$ cat src/rtl/regwb_pkg.sv
// Shared types and constants for the register-file writeback arbiter.
`default_nettype none

package regwb_pkg;

  localparam int SLOT_DATA_W = 32;
  localparam int SLOT_ADDR_W = 5;
  localparam int AGE_W       = 3;

  localparam int SRC_LINK = 0;
  localparam int SRC_LOAD = 1;
  localparam int SRC_ALU  = 2;
  localparam int NSRC     = 3;

  localparam logic [SLOT_ADDR_W-1:0] LINK_REG = 5'd31;

  typedef struct packed {
    logic                   full;
    logic [SLOT_ADDR_W-1:0] dest;
    logic [SLOT_DATA_W-1:0] data;
    logic [AGE_W-1:0]       age;
  } slot_t;

endpackage

`default_nettype wire

$ cat src/rtl/wb_slot.sv
// One-deep writeback holding slot with a saturating wait-age counter.
`default_nettype none

module wb_slot
  import regwb_pkg::*;
#(
  parameter int AGE_LIMIT = 4
) (
  input  logic                   Clk,
  input  logic                   Reset,
  input  logic                   accept,
  input  logic                   grant,
  input  logic [SLOT_ADDR_W-1:0] new_dest,
  input  logic [SLOT_DATA_W-1:0] new_data,
  output logic                   full,
  output logic                   aged,
  output logic [SLOT_ADDR_W-1:0] dest,
  output logic [SLOT_DATA_W-1:0] data
);

  slot_t slot;

  // A refill in the same cycle as a grant starts the new entry with a fresh age.
  always_ff @(posedge Clk or posedge Reset) begin
    if (Reset) begin
      slot <= '0;
    end else if (accept) begin
      slot.full <= 1'b1;
      slot.dest <= new_dest;
      slot.data <= new_data;
      slot.age  <= '0;
    end else if (grant) begin
      slot.full <= 1'b0;
      slot.age  <= '0;
    end else if (slot.full && (slot.age != '1)) begin
      slot.age <= slot.age + AGE_W'(1);
    end
  end

  assign full = slot.full;
  assign aged = slot.full && (slot.age >= AGE_W'(AGE_LIMIT));
  assign dest = slot.dest;
  assign data = slot.data;

endmodule

`default_nettype wire

$ cat src/rtl/regwb_arbiter.sv
// Three-source writeback arbiter driving the register file's single write port,
// with aging-based anti-starvation and a pending-destination hazard mask.
`default_nettype none

module regwb_arbiter
  import regwb_pkg::*;
#(
  parameter int DATA_W    = SLOT_DATA_W,
  parameter int ADDR_W    = SLOT_ADDR_W,
  parameter int AGE_LIMIT = 4
) (
  input  logic                 Clk,
  input  logic                 Reset,
  input  logic                 LinkValid,
  input  logic [DATA_W-1:0]    LinkPc,
  output logic                 LinkReady,
  input  logic                 LoadValid,
  output logic                 LoadReady,
  input  logic [ADDR_W-1:0]    LoadReg,
  input  logic [DATA_W-1:0]    LoadData,
  input  logic                 AluValid,
  output logic                 AluReady,
  input  logic [ADDR_W-1:0]    AluReg,
  input  logic [DATA_W-1:0]    AluData,
  output logic [ADDR_W-1:0]    WriteReg,
  output logic [DATA_W-1:0]    WriteData,
  output logic                 RegWrite,
  output logic [2**ADDR_W-1:0] Pending
);

  logic [NSRC-1:0]   valid;
  logic [NSRC-1:0]   ready;
  logic [NSRC-1:0]   accept;
  logic [NSRC-1:0]   full;
  logic [NSRC-1:0]   aged;
  logic [NSRC-1:0]   cand;
  logic [NSRC-1:0]   grant;
  logic [ADDR_W-1:0] new_dest  [NSRC];
  logic [DATA_W-1:0] new_data  [NSRC];
  logic [ADDR_W-1:0] slot_dest [NSRC];
  logic [DATA_W-1:0] slot_data [NSRC];
  logic [ADDR_W-1:0] sel_dest;
  logic [DATA_W-1:0] sel_data;

  assign valid[SRC_LINK]    = LinkValid;
  assign valid[SRC_LOAD]    = LoadValid;
  assign valid[SRC_ALU]     = AluValid;
  assign new_dest[SRC_LINK] = LINK_REG;
  assign new_data[SRC_LINK] = LinkPc + DATA_W'(1);
  assign new_dest[SRC_LOAD] = LoadReg;
  assign new_data[SRC_LOAD] = LoadData;
  assign new_dest[SRC_ALU]  = AluReg;
  assign new_data[SRC_ALU]  = AluData;

  assign ready     = ~full | grant;
  assign LinkReady = ready[SRC_LINK];
  assign LoadReady = ready[SRC_LOAD];
  assign AluReady  = ready[SRC_ALU];

  generate
    for (genvar s = 0; s < NSRC; s++) begin : g_slot
      // Register-0 writes complete the handshake but never occupy the slot.
      assign accept[s] = valid[s] && ready[s] && (new_dest[s] != '0);

      wb_slot #(
        .AGE_LIMIT (AGE_LIMIT)
      ) u_slot (
        .Clk      (Clk),
        .Reset    (Reset),
        .accept   (accept[s]),
        .grant    (grant[s]),
        .new_dest (new_dest[s]),
        .new_data (new_data[s]),
        .full     (full[s]),
        .aged     (aged[s]),
        .dest     (slot_dest[s]),
        .data     (slot_data[s])
      );
    end
  endgenerate

  // Aged slots form the candidate set when any exist; lowest index wins.
  assign cand  = (|aged) ? aged : full;
  assign grant = cand & (~cand + NSRC'(1));

  always_comb begin
    sel_dest = '0;
    sel_data = '0;
    for (int s = 0; s < NSRC; s++) begin
      if (grant[s]) begin
        sel_dest = slot_dest[s];
        sel_data = slot_data[s];
      end
    end
  end

  always_ff @(posedge Clk or posedge Reset) begin
    if (Reset) begin
      RegWrite  <= 1'b0;
      WriteReg  <= '0;
      WriteData <= '0;
    end else if (|grant) begin
      RegWrite  <= 1'b1;
      WriteReg  <= sel_dest;
      WriteData <= sel_data;
    end else begin
      RegWrite  <= 1'b0;
    end
  end

  always_comb begin
    Pending = '0;
    for (int s = 0; s < NSRC; s++) begin
      if (full[s]) Pending[slot_dest[s]] = 1'b1;
    end
    if (RegWrite) Pending[WriteReg] = 1'b1;
  end

endmodule

`default_nettype wire
$ cat config.mk
export PLATFORM = asap7
export DESIGN_NAME = regwb_arbiter
export DESIGN_NICKNAME = d
export VERILOG_FILES = /design/src/rtl/regwb_pkg.sv /design/src/rtl/wb_slot.sv /design/src/rtl/regwb_arbiter.sv
export SDC_FILE = /design/constraint.sdc
export NUM_CORES = 1
export LEC_CHECK = 0
export BUFFER_PORTS_ARGS = -buffer_cell BUFx4_ASAP7_75t_R
export CAP_MARGIN = 30
export CORE_MARGIN = 1.2
export CORE_UTILIZATION = 62
export CORNER = BC
export DETAILED_ROUTE_END_ITERATION = 12
export GPL_ROUTABILITY_DRIVEN = 0
export GPL_TIMING_DRIVEN = 0
export HOLD_SLACK_MARGIN = 6.0
export PLACE_DENSITY = 0.93
export SKIP_LAST_GASP = 1
export SLEW_MARGIN = 20
export SYNTH_ARGS = -nofsm -noshare
export SYNTH_HDL_FRONTEND = slang
export SYNTH_SLANG_ARGS = --single-unit
$ cat constraint.sdc
# times in ps, capacitances in fF
create_clock -name Clk -period 1200 [get_ports Clk]
set_input_delay 360 -clock Clk [delete_from_list [all_inputs] [get_ports Clk]]
set_output_delay 360 -clock Clk [all_outputs]
set_load 0.5 [all_outputs]
$ cat asap7_excerpts/config.mk
# Some lines of asap7/config.mk
# A value set with ?= is a default, which the design's own settings replace.
export DONT_USE_CELLS          = *x1p*_ASAP7* *xp*_ASAP7*
export DONT_USE_CELLS          += SDF* ICG*
export IO_PLACER_H             ?= M4
export IO_PLACER_V             ?= M5
export PLACE_DENSITY ?= 0.60
export MIN_ROUTING_LAYER       ?= M2
export MIN_CLK_ROUTING_LAYER   ?= M4
export MAX_ROUTING_LAYER       ?= M7
$ cat asap7_excerpts/tech.lef
# Some lines of asap7/lef/asap7_tech_1x_201209.lef
LAYER M2
  TYPE ROUTING ;
  DIRECTION HORIZONTAL ;
  WIDTH 0.018 ;
  PITCH 0.045 0.036 ;
END M2
LAYER M3
  TYPE ROUTING ;
  DIRECTION VERTICAL ;
  PITCH 0.036 ;
  WIDTH 0.018 ;
END M3
LAYER M4
  TYPE ROUTING ;
  DIRECTION HORIZONTAL ;
  PITCH 0.048 ;
  WIDTH 0.024 ;
END M4
LAYER M5
  TYPE ROUTING ;
  DIRECTION VERTICAL ;
  PITCH 0.048 ;
  WIDTH 0.024 ;
END M5
LAYER M6
  TYPE ROUTING ;
  DIRECTION HORIZONTAL ;
  PITCH 0.064 ;
  WIDTH 0.032 ;
END M6
LAYER M7
  TYPE ROUTING ;
  DIRECTION VERTICAL ;
  PITCH 0.064 ;
  WIDTH 0.032 ;
  TYPE ROUTING ;
  DIRECTION VERTICAL ;
END M7
# Some lines of asap7/lef/asap7sc7p5t_28_R_1x_220121a.lef
SITE asap7sc7p5t
  CLASS CORE ;
  SIZE 0.054 BY 0.270 ;
END asap7sc7p5t
$ cat asap7_excerpts/setRC.tcl
# Some lines of asap7/setRC.tcl
# Resistance in kohm and capacitance in fF, per um of wire. Final timing uses extracted values instead.
set_layer_rc -layer M2 -resistance 4.62311E-02 -capacitance 1.84542E-01
set_layer_rc -layer M3 -resistance 3.63251E-02 -capacitance 1.53955E-01
set_layer_rc -layer M4 -resistance 2.03083E-02 -capacitance 1.89434E-01
set_layer_rc -layer M5 -resistance 1.93005E-02 -capacitance 1.71593E-01
set_layer_rc -layer M6 -resistance 1.18619E-02 -capacitance 1.76146E-01
set_layer_rc -layer M7 -resistance 1.25311E-02 -capacitance 1.47030E-01
set_wire_rc -signal -resistance 3.23151E-02 -capacitance 1.73323E-01
set_wire_rc -clock -resistance 5.13971E-02 -capacitance 1.44549E-01
$ cat asap7_excerpts/cells.lib
/* Parts of the Liberty data used for synthesis and timing (excerpt, values as in the source). It
   holds, for a selection of cell families, the type with the most instances after synthesis of run
   1. It also covers part of the worst setup path after synthesis of run 1. Delay tables are given
   for some arcs of that path, cut to the rows and columns near its slews and loads. Where several
   tables fit an arc's edges, the slowest sets its delay; tables that set no delay on this path are
   left out. Further tables are examples, with their first few index points only. All files have the
   units and conditions of the first. Everything else is left out. */
/* asap7/lib/NLDM/asap7sc7p5t_AO_RVT_FF_nldm_211120.lib.gz */
library (asap7sc7p5t_AO_RVT_FF_nldm_211120) {
  delay_model : table_lookup;
  capacitive_load_unit (1,ff);
  leakage_power_unit : "1pW";
  time_unit : "1ps";
  voltage_unit : "1V";
  nom_temperature : 0;
  nom_voltage : 0.77;
  operating_conditions (PVT_0P77V_0C) {
    process : 1;
    temperature : 0;
    voltage : 0.77;
  }
  lu_table_template (delay_template_7x7_x1) {
    variable_1 : input_net_transition;
    variable_2 : total_output_net_capacitance;
  }
  cell (AO221x1_ASAP7_75t_R) {
    area : 0.1458;
    pin (Y) {
      direction : output;
      function : "(A1 * A2) + (B1 * B2) + (C)";
      max_capacitance : 46.08;
      timing () {
        related_pin : "C";
        timing_sense : positive_unate;
        timing_type : combinational;
        when : "(A1 * !A2 * B1 * !B2)";
        cell_fall (delay_template_7x7_x1) {
          index_1 ("5, 10");
          index_2 ("0.72, 1.44");
          values ( \
            "20.9785, 23.5442", \
            "22.1031, 24.6781" \
          );
        }
      }
    }
    pin (A1) {
      direction : input;
      capacitance : 0.524398;
    }
    pin (A2) {
      direction : input;
      capacitance : 0.490212;
    }
    pin (B1) {
      direction : input;
      capacitance : 0.570435;
    }
    pin (B2) {
      direction : input;
      capacitance : 0.537586;
    }
    pin (C) {
      direction : input;
      capacitance : 0.534412;
    }
  }
}
/* asap7/lib/NLDM/asap7sc7p5t_INVBUF_RVT_FF_nldm_220122.lib.gz */
library (asap7sc7p5t_INVBUF_RVT_FF_nldm_211120) {
  lu_table_template (delay_template_7x7_x1) {
    variable_1 : input_net_transition;
    variable_2 : total_output_net_capacitance;
  }
  cell (BUFx6f_ASAP7_75t_R) {
    area : 0.1458;
    pin (Y) {
      direction : output;
      function : "A";
      max_capacitance : 184.32;
      timing () {
        related_pin : "A";
        timing_sense : positive_unate;
        timing_type : combinational;
        cell_rise (delay_template_7x7_x1) {
          index_1 ("10, 20");
          index_2 ("5.76, 11.52, 23.04");
          values ( \
            "14.4453, 17.3573, 22.7503", \
            "17.0001, 19.9247, 25.3504" \
          );
        }
      }
    }
    pin (A) {
      direction : input;
      capacitance : 1.33316;
    }
  }
  cell (INVx1_ASAP7_75t_R) {
    area : 0.04374;
    leakage_power () {
      value : 32.6162;
    }
    pin (Y) {
      direction : output;
      function : "!A";
      max_capacitance : 46.08;
      timing () {
        related_pin : "A";
        timing_sense : negative_unate;
        timing_type : combinational;
        cell_fall (delay_template_7x7_x1) {
          index_1 ("10, 20");
          index_2 ("5.76, 11.52");
          values ( \
            "17.9746, 31.2557", \
            "21.2492, 34.4354" \
          );
        }
      }
    }
    pin (A) {
      direction : input;
      capacitance : 0.683716;
    }
  }
}
/* asap7/lib/NLDM/asap7sc7p5t_OA_RVT_FF_nldm_211120.lib.gz */
library (asap7sc7p5t_OA_RVT_FF_nldm_211120) {
  power_lut_template (power_template_7x7_x1) {
    variable_1 : input_transition_time;
    variable_2 : total_output_net_capacitance;
  }
  cell (OA21x2_ASAP7_75t_R) {
    area : 0.10206;
    leakage_power () {
      value : 118.393;
    }
    pin (Y) {
      direction : output;
      function : "(A1 * B) + (A2 * B)";
      max_capacitance : 92.16;
      internal_power () {
        related_pin : "B";
        when : "(!A1 * A2)";
        rise_power (power_template_7x7_x1) {
          index_1 ("5, 10");
          index_2 ("1.44, 2.88, 5.76");
          values ( \
            "0.2211, 0.231332, 0.242734", \
            "0.215092, 0.224645, 0.236653" \
          );
        }
      }
    }
    pin (A1) {
      direction : input;
      capacitance : 0.618357;
    }
    pin (A2) {
      direction : input;
      capacitance : 0.64849;
    }
    pin (B) {
      direction : input;
      capacitance : 0.636321;
    }
  }
}
/* asap7/lib/NLDM/asap7sc7p5t_SIMPLE_RVT_FF_nldm_211120.lib.gz */
library (asap7sc7p5t_SIMPLE_RVT_FF_nldm_250407) {
  lu_table_template (delay_template_7x7) {
    variable_1 : input_net_transition;
    variable_2 : total_output_net_capacitance;
  }
  cell (AND3x1_ASAP7_75t_R) {
    area : 0.08748;
    pin (Y) {
      direction : output;
      function : "(A * B * C)";
      max_capacitance : 46.08;
      timing () {
        related_pin : "C";
        timing_sense : positive_unate;
        timing_type : combinational;
        cell_fall (delay_template_7x7) {
          index_1 ("10, 20, 40");
          index_2 ("2.88, 5.76");
          values ( \
            "18.5917, 25.3606", \
            "21.5274, 28.2997", \
            "25.6933, 32.5355" \
          );
        }
      }
    }
    pin (A) {
      direction : input;
      capacitance : 0.653322;
    }
    pin (B) {
      direction : input;
      capacitance : 0.612447;
    }
    pin (C) {
      direction : input;
      capacitance : 0.645417;
    }
  }
}
/* asap7/lib/NLDM/asap7sc7p5t_SEQ_RVT_FF_nldm_220123.lib */
library (asap7sc7p5t_SEQ_RVT_FF_nldm_220123) {
  lu_table_template (delay_template_7x7) {
    variable_1 : input_net_transition;
    variable_2 : total_output_net_capacitance;
  }
  power_lut_template (passive_power_template_7x1) {
    variable_1 : input_transition_time;
  }
  cell (DFFASRHQNx1_ASAP7_75t_R) {
    area : 0.37908;
    leakage_power () {
      value : 190.671;
    }
    pin (QN) {
      direction : output;
      function : "IQN";
      max_capacitance : 46.08;
      timing () {
        related_pin : "CLK";
        timing_sense : non_unate;
        timing_type : rising_edge;
        cell_rise (delay_template_7x7) {
          index_1 ("5, 10");
          index_2 ("0.72, 1.44, 2.88");
          values ( \
            "36.9439, 40.4758, 46.3054", \
            "38.459, 42.001, 47.8334" \
          );
        }
      }
    }
    pin (CLK) {
      direction : input;
      capacitance : 0.503152;
      internal_power () {
        when : "(!D * !RESETN * !SETN * !QN)";
        rise_power (passive_power_template_7x1) {
          index_1 ("5, 10, 20");
          values ( \
            "0.3345, 0.32966, 0.324972" \
          );
        }
      }
    }
    pin (D) {
      direction : input;
      capacitance : 0.623429;
    }
    pin (RESETN) {
      direction : input;
      capacitance : 0.802909;
    }
    pin (SETN) {
      direction : input;
      capacitance : 1.16446;
    }
    ff (IQN,IQNN) {
      clear : "!SETN";
      clocked_on : "CLK";
      next_state : "!D";
      preset : "!RESETN";
    }
  }
}
; The excerpt's cells in the synthesized netlist of run 1
[synth_cells_by_type]
columns = lib_cell, count, total_area_um2
row1 = DFFASRHQNx1, 157, 59.516
row2 = OA21x2, 104, 10.614
row3 = INVx1, 95, 4.155
row4 = AND3x1, 50, 4.374
row5 = BUFx6f, 7, 1.021
row6 = AO221x1, 5, 0.729
row7 = other types (37), 428, 49.237
row8 = total, 846, 129.645

; Worst setup path after synthesis of run 1, arc by arc
; OpenSTA, ideal clock, no wires.
[synth_path_start]
kind = register to output
launch_clock_arrival_ps = 0.0
[synth_arcs]
columns = lib_cell, pins, edge_in_out, in_slew_ps, output_load_fF, cell_delay_ps
row1 = DFFASRHQNx1, CLK->QN, rise->rise, 0.0, 1.33, 38.4
row2 = BUFx6f, A->Y, rise->rise, 17.7, 7.53, 17.3
row3 = INVx1, A->Y, rise->fall, 11.1, 5.87, 18.6
row4 = AND3x1, C->Y, fall->fall, 30.3, 4.58, 27.7
row5 = AO22x1, B1->Y, fall->fall, 24.7, 0.53, 23.1
row6 = AO221x1, C->Y, fall->fall, 7.5, 0.50, 20.8
[synth_capture]
arrival_time_ps = 145.9
t_required_ps = 840.0
setup_slack_ps = 694.1

==> metrics.md, run 1 <==
| Metric | Value |
|---|---|
| Adder and majority gate portion of the synthesized area | `0` |
| Mapped Avg Cell Area | `0.1532 sq um` |
| Area grow syn2layout | `28.59%` |
| First-pass GRT wire length | `5058 microns` |
| CP Max Fanout | `9` |
| Cell count after synthesis | `~850` |
| IO buf count | `approximately 180` |
| Worst Hold Launch | `g_slot[0].u_slot.data[4]` |
| Largest net degree at the start of global routing | `48` |
| Power Total | `roughly 1200 uW` |
| Asr flop ratio synth | `1.000` |
| Die Ht | `approximately 17 microns` |
| CTS tree | `built` |
| Placed wire-length estimate | `between 2000 and 2500 microns` |
| M4 WL | `529 microns` |
| Drt wl/cell | `around 2.5 microns` |
| MaxCap Viol Count | `0` |
| I/O Pins | `between 150 and 200` |
| Final period util | `0.5129` |
| Vias post-DR | `a little over 10,000` |
| Area contributors post-synth | `DFFASRHQNx1 46%, OA21x2 8.2%, AO22x1 5.9%` |
| Yosys reg bits | `between 150 and 200` |
| Die ar. | `~280 sq um` |
| Slew Limit Fails | `0` |
| Ys flop type | `DFFASRHQNx1` |
| DRC viols | `0` |
| Hold buffers post-CTS | `0` |
| H-tree depth | `4` |
| Initial DRC count | `~270` |
| Min-Delay Endpoint | `g_slot[0].u_slot.data[4]` |
| Largest area contributor in the netlist | `DFFASRHQNx1` |
| PD cells | `7283 nW/um^2` |
| Max clock buf depth | `2` |
| Xor/xnor cell area share of the yosys netlist | `0.02834` |
| DRT M2 WL | `about 960 microns` |
| Critical path, cell by cell | `BUFx6f > INVx1 > AND3x1 > AO22x1 > AO221x1 > BUFx4` |
| Critical path origin | `g_slot[2].u_slot.full` |
| Largest family of logic cells by synthesized area | `compound AO/OA/AOI/OAI gates` |
| Shortest period the worst path allows | `roughly 600 ps` |
| Clock sink count | `between 150 and 200` |
| Worst-skew pair later-pin latency | `between 60 and 70 ps` |
| Total CTS buffers | `17` |
| Hold Crit Depth | `1` |
| Row cnt | `between 50 and 60` |
| Crit Path Class | `flop to primary output` |
| Layout cell share with drive strength beyond 1 | `0.3692` |
| Synth top area share | `0.4591` |
| Worst Reg-to-Reg Cells | `6` |
| ANT cells | `0` |
| CTS resizes | `0` |
| RSZ-0062 raised after global routing | `false` |
| M3 WL | `1665 microns` |
| Relative slew slack | `0.7214` |
| CTS clock-pin slew for the worst setup and hold paths | `14 ps` |
| Die X-Extent | `16.86 microns` |
| Max Freq | `1.625 GHz` |
| Root Driver | `BUFx4` |
| Measured slew at the worst slew-check pin | `89.16 ps` |
| Worst clock skew | `~5.3 ps` |
| Post-synthesis simple-gate area fraction | `0.1390` |
| Post-Layout Cell Count | `about 1,300` |
| Initial Util | `0.6284` |
| Leakage | `between 0.08 and 0.09 uW` |
| R2r startpoint | `g_slot[2].u_slot.slot[2]` |
| Max VDD drop | `0.002407 V` |
| Gr usage total | `0.1406` |
| Post-Syn Area | `129.6 sq um` |
| Antenna Nets Post-Route | `0` |
| Final setup TNS | `0 ps` |
| Worst setup EP type | `primary output` |
| Finished Cell Area | `166.7 sq um` |
| Outcome | `complete, no violations` |
| Vias per cell | `7.805` |
| Worst EP required | `between 800 and 900 ps` |
| Yosys cell types | `between 40 and 50` |
| Hold Crit Class | `flop to flop` |
| Yosys warnings | `1` |
| Critical path startpoint category | `flop` |
| Post-CTS Setup Inserts | `0` |
| Core ar. | `approximately 210 sq um` |
| FF-to-FF End | `g_slot[2].u_slot.data[11]` |
| GRT overflow | `0` |
| WL final | `between 3000 and 4000 microns` |
| Fin nets | `about 1,300` |
| Final setup fails | `0` |
| Sequential share of the synthesized area | `0.4591` |
| Placed cell areas | `between 150 and 200 sq um` |
| Data arrival, critical path | `approximately 260 ps` |
| Inst Count DP | `approximately 1,300` |
| Compound-Gate Fraction of Synth Area | `0.3018` |
| Slowest Stage Delay on Critical Path | `around 43 ps` |
| Number of global-route vias before repair | `approximately 9,400` |
| R2R Setup Slk | `961 ps` |
| Slowest-stage cell, CP | `DFFASRHQNx1` |
| Initial DRT Pass Iterations | `4` |
| Fin. Hold Viols | `0` |
## kinds of logic after synthesis
logic type,count (synthesis)
AND/OR/NAND/NOR,179
buffers and inverters,147
other,1
XOR/XNOR,22
AO/OA/AOI/OAI,340
flip-flops,157
## power by group
part | internal (uW) | switching, uW
clock network | 96.9 | 98.0
logic | 323 | 289
registers | 336 | 71.1
## synth_stat cells (3+ instances only)
library cell,number
AND2x2,8
AND3x1,50
AND4x1,18
AND5x1,3
AND5x2,4
AO21x1,71
AO221x1,5
AO22x1,58
AOI211x1,7
AOI21x1,40
AOI22x1,5
BUFx12f,3
BUFx2,32
BUFx3,7
BUFx4f,3
BUFx6f,7
DFFASRHQNx1,157
INVx1,95
NAND2x1,71
NOR2x1,3
NOR3x1,3
OA21x2,104
OA22x2,37
OAI21x1,3
OR3x1,5
OR4x1,3
XNOR2x2,3
XOR2x1,10
XOR2x2,9
## cell usage in the layout (no fill, tap or decap), types with 4 or more instances in the layout
master and instances:
NAND2x1 71, AND4x1 18, OR3x1 5, BUFx4 183
BUFx2 32, AOI211x1 7, AND3x1 50, CKINVDCx8 4
AND5x2 4, TIEHIx1 157, DFFASRHQNx1 157, AO221x1 5
OA22x2 37, BUFx6f 7, AO21x1 71, CKINVDCx6p67 5
OA21x2 104, AND2x2 8, AOI21x1 40, XOR2x1 10
AOI22x1 5, INVx1 94, AO22x1 58, XOR2x2 9
BUFx10 16, BUFx3 7
## worst max-delay path: cells and delay by family (launching register included)
family                 cells  cell delay (ps)
buffers and inverters      3               60
AO/OA/AOI/OAI              2               50
flip-flops                 1               43
AND/OR/NAND/NOR            1               34
## area by class of cell
class / instances / area (sq um)
Clock buffer: 18 / 3.601
Timing Repair Buffer: 185 / 19.54
Inverter: 95 / 4.184
Buffer: 52 / 5.103
Tap cell: 106 / 3.091
Clock inverter: 14 / 3.980
Sequential cell: 157 / 59.52
Fill cell: 823 / 39.61
Tie cell: 157 / 6.867
Multi-Input combinational cell: 541 / 60.83
## flip-flops by register name, summed over array words and instances (netlist names)
| signal | count |
|---|---|
| WriteData | 32 |
| g_slot.u_slot.data | 96 |
| g_slot.u_slot.slot | 9 |
| WriteReg | 5 |
| g_slot.u_slot.full | 3 |
| g_slot.u_slot.dest | 11 |
| RegWrite | 1 |
## metal layers
layer,vias to the layer above,part of all wire,GRT usage
M7,-,0,0
M6,0,0,0
M5,0,0.046,0.04688
M4,150,0.16,0.04459
M3,1129,0.50,0.2927
M2,5506,0.29,0.3042
M1,3556,-,-
## worst max path at each step
| stage | endpoint | slack [ps] | depth (start not counted) |
|---|---|---|---|
| 4_1_cts | Pending[31] | 590 | 6 |
| 5_1_grt | Pending[31] | 579 | 6 |
| 2_1_floorplan | RegWrite | 545 | 1 |
| 3_3_place_gp | g_slot[0].u_slot.data[25] | 455 | 2 |
| 3_5_place_dp | Pending[31] | 658 | 6 |
| 6_report | Pending[31] | 585 | 6 |
## through the flow
step	utilization	hold WS [ps]	setup WS [ps]
final	0.8080	41.65	584.5
after global routing	0.8080	41.64	579.0
after CTS	0.8080	41.14	589.6
after detailed placement	0.7713	39.92	658.4
after global placement	0.7664	39.59	455.1
after floorplan	-	37.94	545.5
(Power assumes the default switching activity.)
==> run 2, diff against run 1 <==
--- a/config.mk
+++ b/config.mk
@@ -8,13 +8,13 @@
 export BUFFER_PORTS_ARGS = -buffer_cell BUFx4_ASAP7_75t_R
 export CAP_MARGIN = 30
 export CORE_MARGIN = 1.2
-export CORE_UTILIZATION = 62
+export CORE_UTILIZATION = 52
 export CORNER = BC
 export DETAILED_ROUTE_END_ITERATION = 12
 export GPL_ROUTABILITY_DRIVEN = 0
 export GPL_TIMING_DRIVEN = 0
 export HOLD_SLACK_MARGIN = 6.0
-export PLACE_DENSITY = 0.93
+export PLACE_DENSITY = 0.84
 export SKIP_LAST_GASP = 1
 export SLEW_MARGIN = 20
 export SYNTH_ARGS = -nofsm -noshare
==> constraint.sdc (replaced) <==
# times in ps, capacitances in fF
create_clock -name Clk -period 535 [get_ports Clk]
set_input_delay 160.5 -clock Clk [delete_from_list [all_inputs] [get_ports Clk]]
set_output_delay 160.5 -clock Clk [all_outputs]
set_load 0.5 [all_outputs]
==> run 2 against run 1 <==
Die area increased by 16%. Clock power increased by 120%. Sequential cell count unchanged. Largest power group unchanged. Critical endpoint unchanged.
==> metrics.md, run 2 (synthesis gave the netlist of run 1 again) <==
| Metric | Value |
|---|---|
| CTS tree | `built` |
| Hold Crit Depth | `1` |
| Worst-skew pair later-pin latency | `between 60 and 70 ps` |
| Crit Path Class | `flop to primary output` |
| Initial DRT Pass Iterations | `4` |
| Die X-Extent | `between 15 and 20 microns` |
| Max Freq | `between 2 and 2.5 GHz` |
| Vias post-DR | `between 9,000 and 10,000` |
| I/O Pins | `between 150 and 200` |
| Max clock buf depth | `2` |
| Final Util | `0.6843` |
| Data arrival, critical path | `244 ps` |
| Max reg flops | `between 90 and 100` |
| Number of global-route vias before repair | `9,090` |
| Root Driver | `BUFx4` |
| FF-to-FF End | `g_slot[2].u_slot.dest[0]` |
| Largest regs | `g_slot.u_slot.data (96), WriteData (32), g_slot.u_slot.dest (11)` |
| Worst setup EP type | `primary output` |
| Measured slew at the worst slew-check pin | `about 84 ps` |
| Die Ht | `roughly 18 microns` |
| Area grow syn2layout | `27.64%` |
| PD cells | `about 16,000 nW/um^2` |
| Worst Reg-to-Reg Cells | `6` |
| Critical path, cell by cell | `BUFx6f > INVx1 > AND3x1 > AO22x1 > AO221x1 > BUFx4` |
| Vias per cell | `between 7 and 8` |
| CTS resizes | `0` |
| Slew Limit Fails | `0` |
| Most common cell after layout, fill and taps aside | `BUFx4` |
| Leakage | `0.08395 uW` |
| Worst Hold Launch | `g_slot[0].u_slot.data[4]` |
| MaxCap Viol Count | `0` |
| Critical path origin | `g_slot[2].u_slot.full` |
| Shortest period the worst path allows | `slightly above 400 ps` |
| Drt wl/cell | `2.344 microns` |
| Slowest-stage cell, CP | `DFFASRHQNx1` |
| WL final | `3125 microns` |
| Worst clock skew | `between 4 and 5 ps` |
| Worst EP required | `~370 ps` |
| Hold Slack | `~40 ps` |
| CTS clock-pin slew for the worst setup and hold paths | `12 ps` |
| Final WS setup | `between 100 and 150 ps` |
| Initial Util | `0.5361` |
| Final setup fails | `0` |
| Final period util | `0.7568` |
| DRT M2 WL | `1037 microns` |
| Die ar. | `around 330 sq um` |
| Antenna Nets Post-Route | `0` |
| First-pass GRT wire length | `between 4000 and 5000 microns` |
| Layout cell share with drive strength beyond 1 | `0.3692` |
| Largest net degree at the start of global routing | `between 40 and 50` |
| Critical path startpoint category | `flop` |
| Dpl ws | `roughly 200 ps` |
| Fin nets | `1,317` |
| Post-CTS Setup Inserts | `0` |
| RSZ-0062 raised after global routing | `false` |
| Gr usage total | `0.1140` |
| Final setup TNS | `0 ps` |
| H-tree depth | `4` |
| Row cnt | `57` |
| Initial DRC count | `262` |
| R2R Setup Slk | `a little under 300 ps` |
| GRT overflow | `0` |
| Max VDD drop | `approximately 0.0067 V` |
| Most flops, register | `g_slot.u_slot.data` |
| CP Max Fanout | `9` |
| R2r startpoint | `g_slot[2].u_slot.slot[2]` |
| Hold buffers post-CTS | `0` |
| Core ar. | `roughly 240 sq um` |
| Min-Delay Endpoint | `g_slot[0].u_slot.data[4]` |
| M3 WL | `1561 microns` |
| Clock sink count | `between 150 and 200` |
| Placed wire-length estimate | `2403 microns` |
| Hold Crit Class | `flop to flop` |
| Outcome | `complete, no violations` |
| IO buf count | `around 180` |
| Power Total | `roughly 2700 uW` |
| ANT cells | `0` |
| Slowest Stage Delay on Critical Path | `42 ps` |
| Fin. Hold Viols | `0` |
| Relative slew slack | `0.7360` |
| DRC viols | `0` |
| Total CTS buffers | `17` |
| Most frequent cells in the layout | `183 x BUFx4, 157 x DFFASRHQNx1, 157 x TIEHIx1` |
| M4 WL | `405 microns` |
==> run 2: cell count changes in the layout (fill, tap and decap cells not counted) <==
cell          delta
BUFx12           +1
BUFx8            +2
CKINVDCx5p33     +2
CKINVDCx6p67     -5
CKINVDCx8        -4
INVx3            +1
INVx4            +2
INVx5            +1
==> run 2: stage by stage <==
step,cell area [sq um],instances
final,165.5,1333
after floorplan,136.5,1002
after detailed placement,159.4,1301
after global placement,158.4,1298
after global routing,165.5,1333
after CTS,165.5,1333
==> run 2: worst max-delay path by stage <==
| stage | end | slack [ps] | cells after the start |
|---|---|---|---|
| 2_1_floorplan | RegWrite | 80 | 1 |
| 3_3_place_gp | g_slot[1].u_slot.data[24] | -19 | 2 |
| 3_5_place_dp | Pending[31] | 196 | 6 |
| 4_1_cts | Pending[31] | 129 | 6 |
| 5_1_grt | Pending[31] | 122 | 6 |
| 6_report | Pending[31] | 130 | 6 |
==> run 2: area by class of cell <==
type | count | area, sq um
Buffer | 52 | 5.103
Clock inverter | 11 | 1.939
Inverter | 95 | 4.184
Tap cell | 114 | 3.324
Fill cell | 1223 | 76.36
Multi-Input combinational cell | 541 | 60.83
Tie cell | 157 | 6.867
Timing Repair Buffer | 185 | 19.54
Clock buffer | 21 | 4.184
Sequential cell | 157 | 59.52
==> run 2: critical path, delay by kind of cell (launching register included) <==
family,cells,cell delay (ps)
AO/OA/AOI/OAI,2,48
buffers and inverters,3,58
flip-flops,1,42
AND/OR/NAND/NOR,1,32
==> run 2: report_power, final <==
| part | switching [uW] | internal, uW |
|---|---|---|
| Combinational | 630 | 723 |
| Clock | 193 | 234 |
| Sequential | 156 | 755 |
| Total | 979 | 1710 |
==> run 2: metal layers <==
metal	vias to the layer above	track usage
M7	-	0
M6	0	0
M5	2	0.03308
M4	102	0.03588
M3	793	0.2333
M2	5418	0.2564
M1	3556	-
==> run 3, diff against run 2 <==
--- a/config.mk
+++ b/config.mk
@@ -5,6 +5,7 @@
 export SDC_FILE = /design/constraint.sdc
 export NUM_CORES = 1
 export LEC_CHECK = 0
+export ABC_AREA = 1
 export BUFFER_PORTS_ARGS = -buffer_cell BUFx4_ASAP7_75t_R
 export CAP_MARGIN = 30
 export CORE_MARGIN = 1.2
==> constraint.sdc (replaced) <==
# times in ps, capacitances in fF
create_clock -name Clk -period 360 [get_ports Clk]
set_input_delay 108 -clock Clk [delete_from_list [all_inputs] [get_ports Clk]]
set_output_delay 108 -clock Clk [all_outputs]
set_load 0.5 [all_outputs]
==> run 3 against run 2 <==
Clock power is 39% higher. Non-clock buffer count is 8 lower. Routed wire length is 1.5% lower. Register-to-register slack worse by 210 ps.
==> metrics.md, run 3 <==
| Metric | Value |
|---|---|
| Crit Path Class | `flop to primary output` |
| Synth top area share | `0.4635` |
| Max clock buf depth | `2` |
| PD cells | `about 24,000 nW/um^2` |
| Vias post-DR | `~9,900` |
| Number of global-route vias before repair | `approximately 9,000` |
| Final setup fails | `0` |
| Sequential share of the synthesized area | `0.4635` |
| Post-Syn Area | `between 100 and 150 sq um` |
| Critical path startpoint category | `flop` |
| Worst EP required | `between 200 and 300 ps` |
| ANT cells | `0` |
| First-pass GRT wire length | `4768 microns` |
| Final WS setup | `1.624 ps` |
| Dpl ws | `about 14 ps` |
| MaxCap Viol Count | `0` |
| Core ar. | `roughly 240 sq um` |
| Most numerous cell in the Yosys netlist | `DFFASRHQNx1` |
| Area contributors post-synth | `DFFASRHQNx1 46%, NOR2x1 9.2%, AO21x1 6.1%` |
| Ys flop type | `DFFASRHQNx1` |
| M4 WL | `about 410 microns` |
| GRT overflow | `0` |
| Final Util | `0.6814` |
| Area grow syn2layout | `27.90%` |
| Cell count after synthesis | `901` |
| Data arrival, critical path | `about 250 ps` |
| Most common cell after layout, fill and taps aside | `BUFx4` |
| CP Max Fanout | `7` |
| Die X-Extent | `roughly 18 microns` |
| Shortest period the worst path allows | `between 300 and 400 ps` |
| Yosys cell types | `34` |
| Total CTS buffers | `17` |
| Vias per cell | `just over 7` |
| Antenna Nets Post-Route | `0` |
| Max reg flops | `96` |
| Worst-skew pair later-pin latency | `~63 ps` |
| Largest area contributor in the netlist | `DFFASRHQNx1` |
| Post-Layout Cell Count | `roughly 1,400` |
| Post-synth top cells | `157 x DFFASRHQNx1, 135 x NOR2x1, 109 x INVx1, 89 x AO21x1, 66 x AND3x1` |
| Relative slew slack | `0.6393` |
| Largest net degree at the start of global routing | `63` |
| WL final | `between 3000 and 4000 microns` |
| CTS tree | `built` |
| Layout cell share with drive strength beyond 1 | `0.2631` |
| Final period util | `0.9955` |
| R2r startpoint | `g_slot[1].u_slot.full` |
| Drt wl/cell | `~2.2 microns` |
| Worst clock skew | `between 4 and 5 ps` |
| Asr flop ratio synth | `1.000` |
| Measured slew at the worst slew-check pin | `115.4 ps` |
| Gr usage total | `0.1142` |
| DRT M2 WL | `around 1100 microns` |
| Fin. Hold Viols | `0` |
| Worst Hold Launch | `WriteData[3]` |
| Placed wire-length estimate | `approximately 2400 microns` |
| Most flops, register | `g_slot.u_slot.data` |
| Initial DRC count | `200` |
| Fin nets | `between 1,000 and 1,500` |
| Placed cell areas | `around 160 sq um` |
| I/O Pins | `between 150 and 200` |
| CTS clock-pin slew for the worst setup and hold paths | `between 10 and 15 ps` |
| Clock sink count | `between 150 and 200` |
| Initial Util | `0.5327` |
| H-tree depth | `4` |
| Die Ht | `about 18 microns` |
| RSZ-0062 raised after global routing | `true` |
| Slew Limit Fails | `0` |
| Mapped Avg Cell Area | `around 0.14 sq um` |
| Yosys reg bits | `roughly 160` |
| Max VDD drop | `between 0.007 and 0.008 V` |
| Root Driver | `BUFx4` |
| Outcome | `complete, no violations` |
| Critical path origin | `g_slot[2].u_slot.slot[2]` |
| Most frequent cells in the layout | `184 x BUFx4, 157 x DFFASRHQNx1, 157 x TIEHIx1` |
| DRC viols | `0` |
| Hold Crit Class | `flop to flop` |
| IO buf count | `183` |
| Finished Cell Area | `164.2 sq um` |
| Yosys warnings | `1` |
| M3 WL | `1454 microns` |
| Row cnt | `57` |
| Largest regs | `g_slot.u_slot.data (96), WriteData (32), g_slot.u_slot.dest (11)` |
| Leakage | `a little over 0.08 uW` |
| Max Freq | `2.790 GHz` |
| Inst Count DP | `around 1,400` |
| Worst setup EP type | `primary output` |
| Initial DRT Pass Iterations | `4` |
| Hold buffers post-CTS | `0` |
| Die ar. | `328.1 sq um` |
run 3: cell types whose count changed after synthesis, moves of 14 or more:
cell | previous run | this run
OR3x1 | 5 | 21
OAI22x1 | 2 | 29
AO22x1 | 58 | 26
AND3x1 | 50 | 66
NOR2x1 | 3 | 135
OA21x2 | 104 | 11
INVx1 | 95 | 109
AND2x2 | 8 | 31
AO21x1 | 71 | 89
AND4x1 | 18 | 3
OA22x2 | 37 | 1
NAND2x1 | 71 | 37
OAI21x1 | 3 | 25
run 3: worst max-delay path, cell delays in order (launching register included):
cell and delay, ps:
DFFASRHQNx1 49, INVx2 13, NAND2x1 9, NAND2x1 15
INVx1 10, OAI21x1 18, BUFx6f 20, NAND2x2 11
OAI21x1 17, BUFx4 24
run 3: repair_timing:
action                     CTS  global route
setup buffers                5             3
gates cloned                 0             0
setup endpoints to repair    7             8
pin swaps                    2             0
resized for setup            4             3
run 3: cell type report:
type	count	area (sq um)
tie	157	6.867
clock inverter	13	1.925
clock buffer	19	3.616
sequential	157	59.52
buffer	36	2.945
multi-input combinational	593	60.87
tap	114	3.324
inverter	113	5.074
timing repair buffer	193	20.08
fill	1258	76.79
run 3: cells by family after synthesis:
logic type | count (synthesis) | synth area share
buf+inv | 150 | 0.06246
xor+xnor | 14 | 0.01749
other cells | 1 | 0.0003407
compound gates | 251 | 0.2213
flops | 157 | 0.4635
simple gates | 328 | 0.2348
run 3: metal layers:
metal / GRT usage / part of all wire
M2: 0.2718 / 0.35
M4: 0.03470 / 0.13
M5: 0.03643 / 0.047
M3: 0.2209 / 0.47
M6: 0 / 0
M7: 0 / 0
run 3: path summary, 6_finish.rpt:
path                       slack, ps  cells past startpoint                         to
max in group asynchronous        180                      4  g_slot[1].u_slot.data[29]
setup / recovery                   2                      9                   AluReady
hold reg to reg                   38                      1               WriteData[3]
min in group asynchronous         69                      2   g_slot[1].u_slot.data[1]
setup reg to reg                  87                     13   g_slot[1].u_slot.data[4]
hold / removal                    38                      1               WriteData[3]
run 3: report_power, final:
group	leakage (uW)	switching, uW	internal (uW)	total, uW
combinational	0.0593	1060	975	2030
sequential	0.0184	262	1090	1350
clock	0.00441	288	305	593
total	0.0821	1610	2370	3980
run 3: per-stage QoR:
stage / hold slack (ps) / TNS, ps / power, uW
after floorplan: 36.85 / 0 / 2835
after global placement: 37.77 / 0 / 3341
after detailed placement: 38.04 / 0 / 3366
after CTS: 38.22 / 0 / 3971
after global routing: 38.63 / -6.991 / 4113
final: 38.13 / 0 / 3981
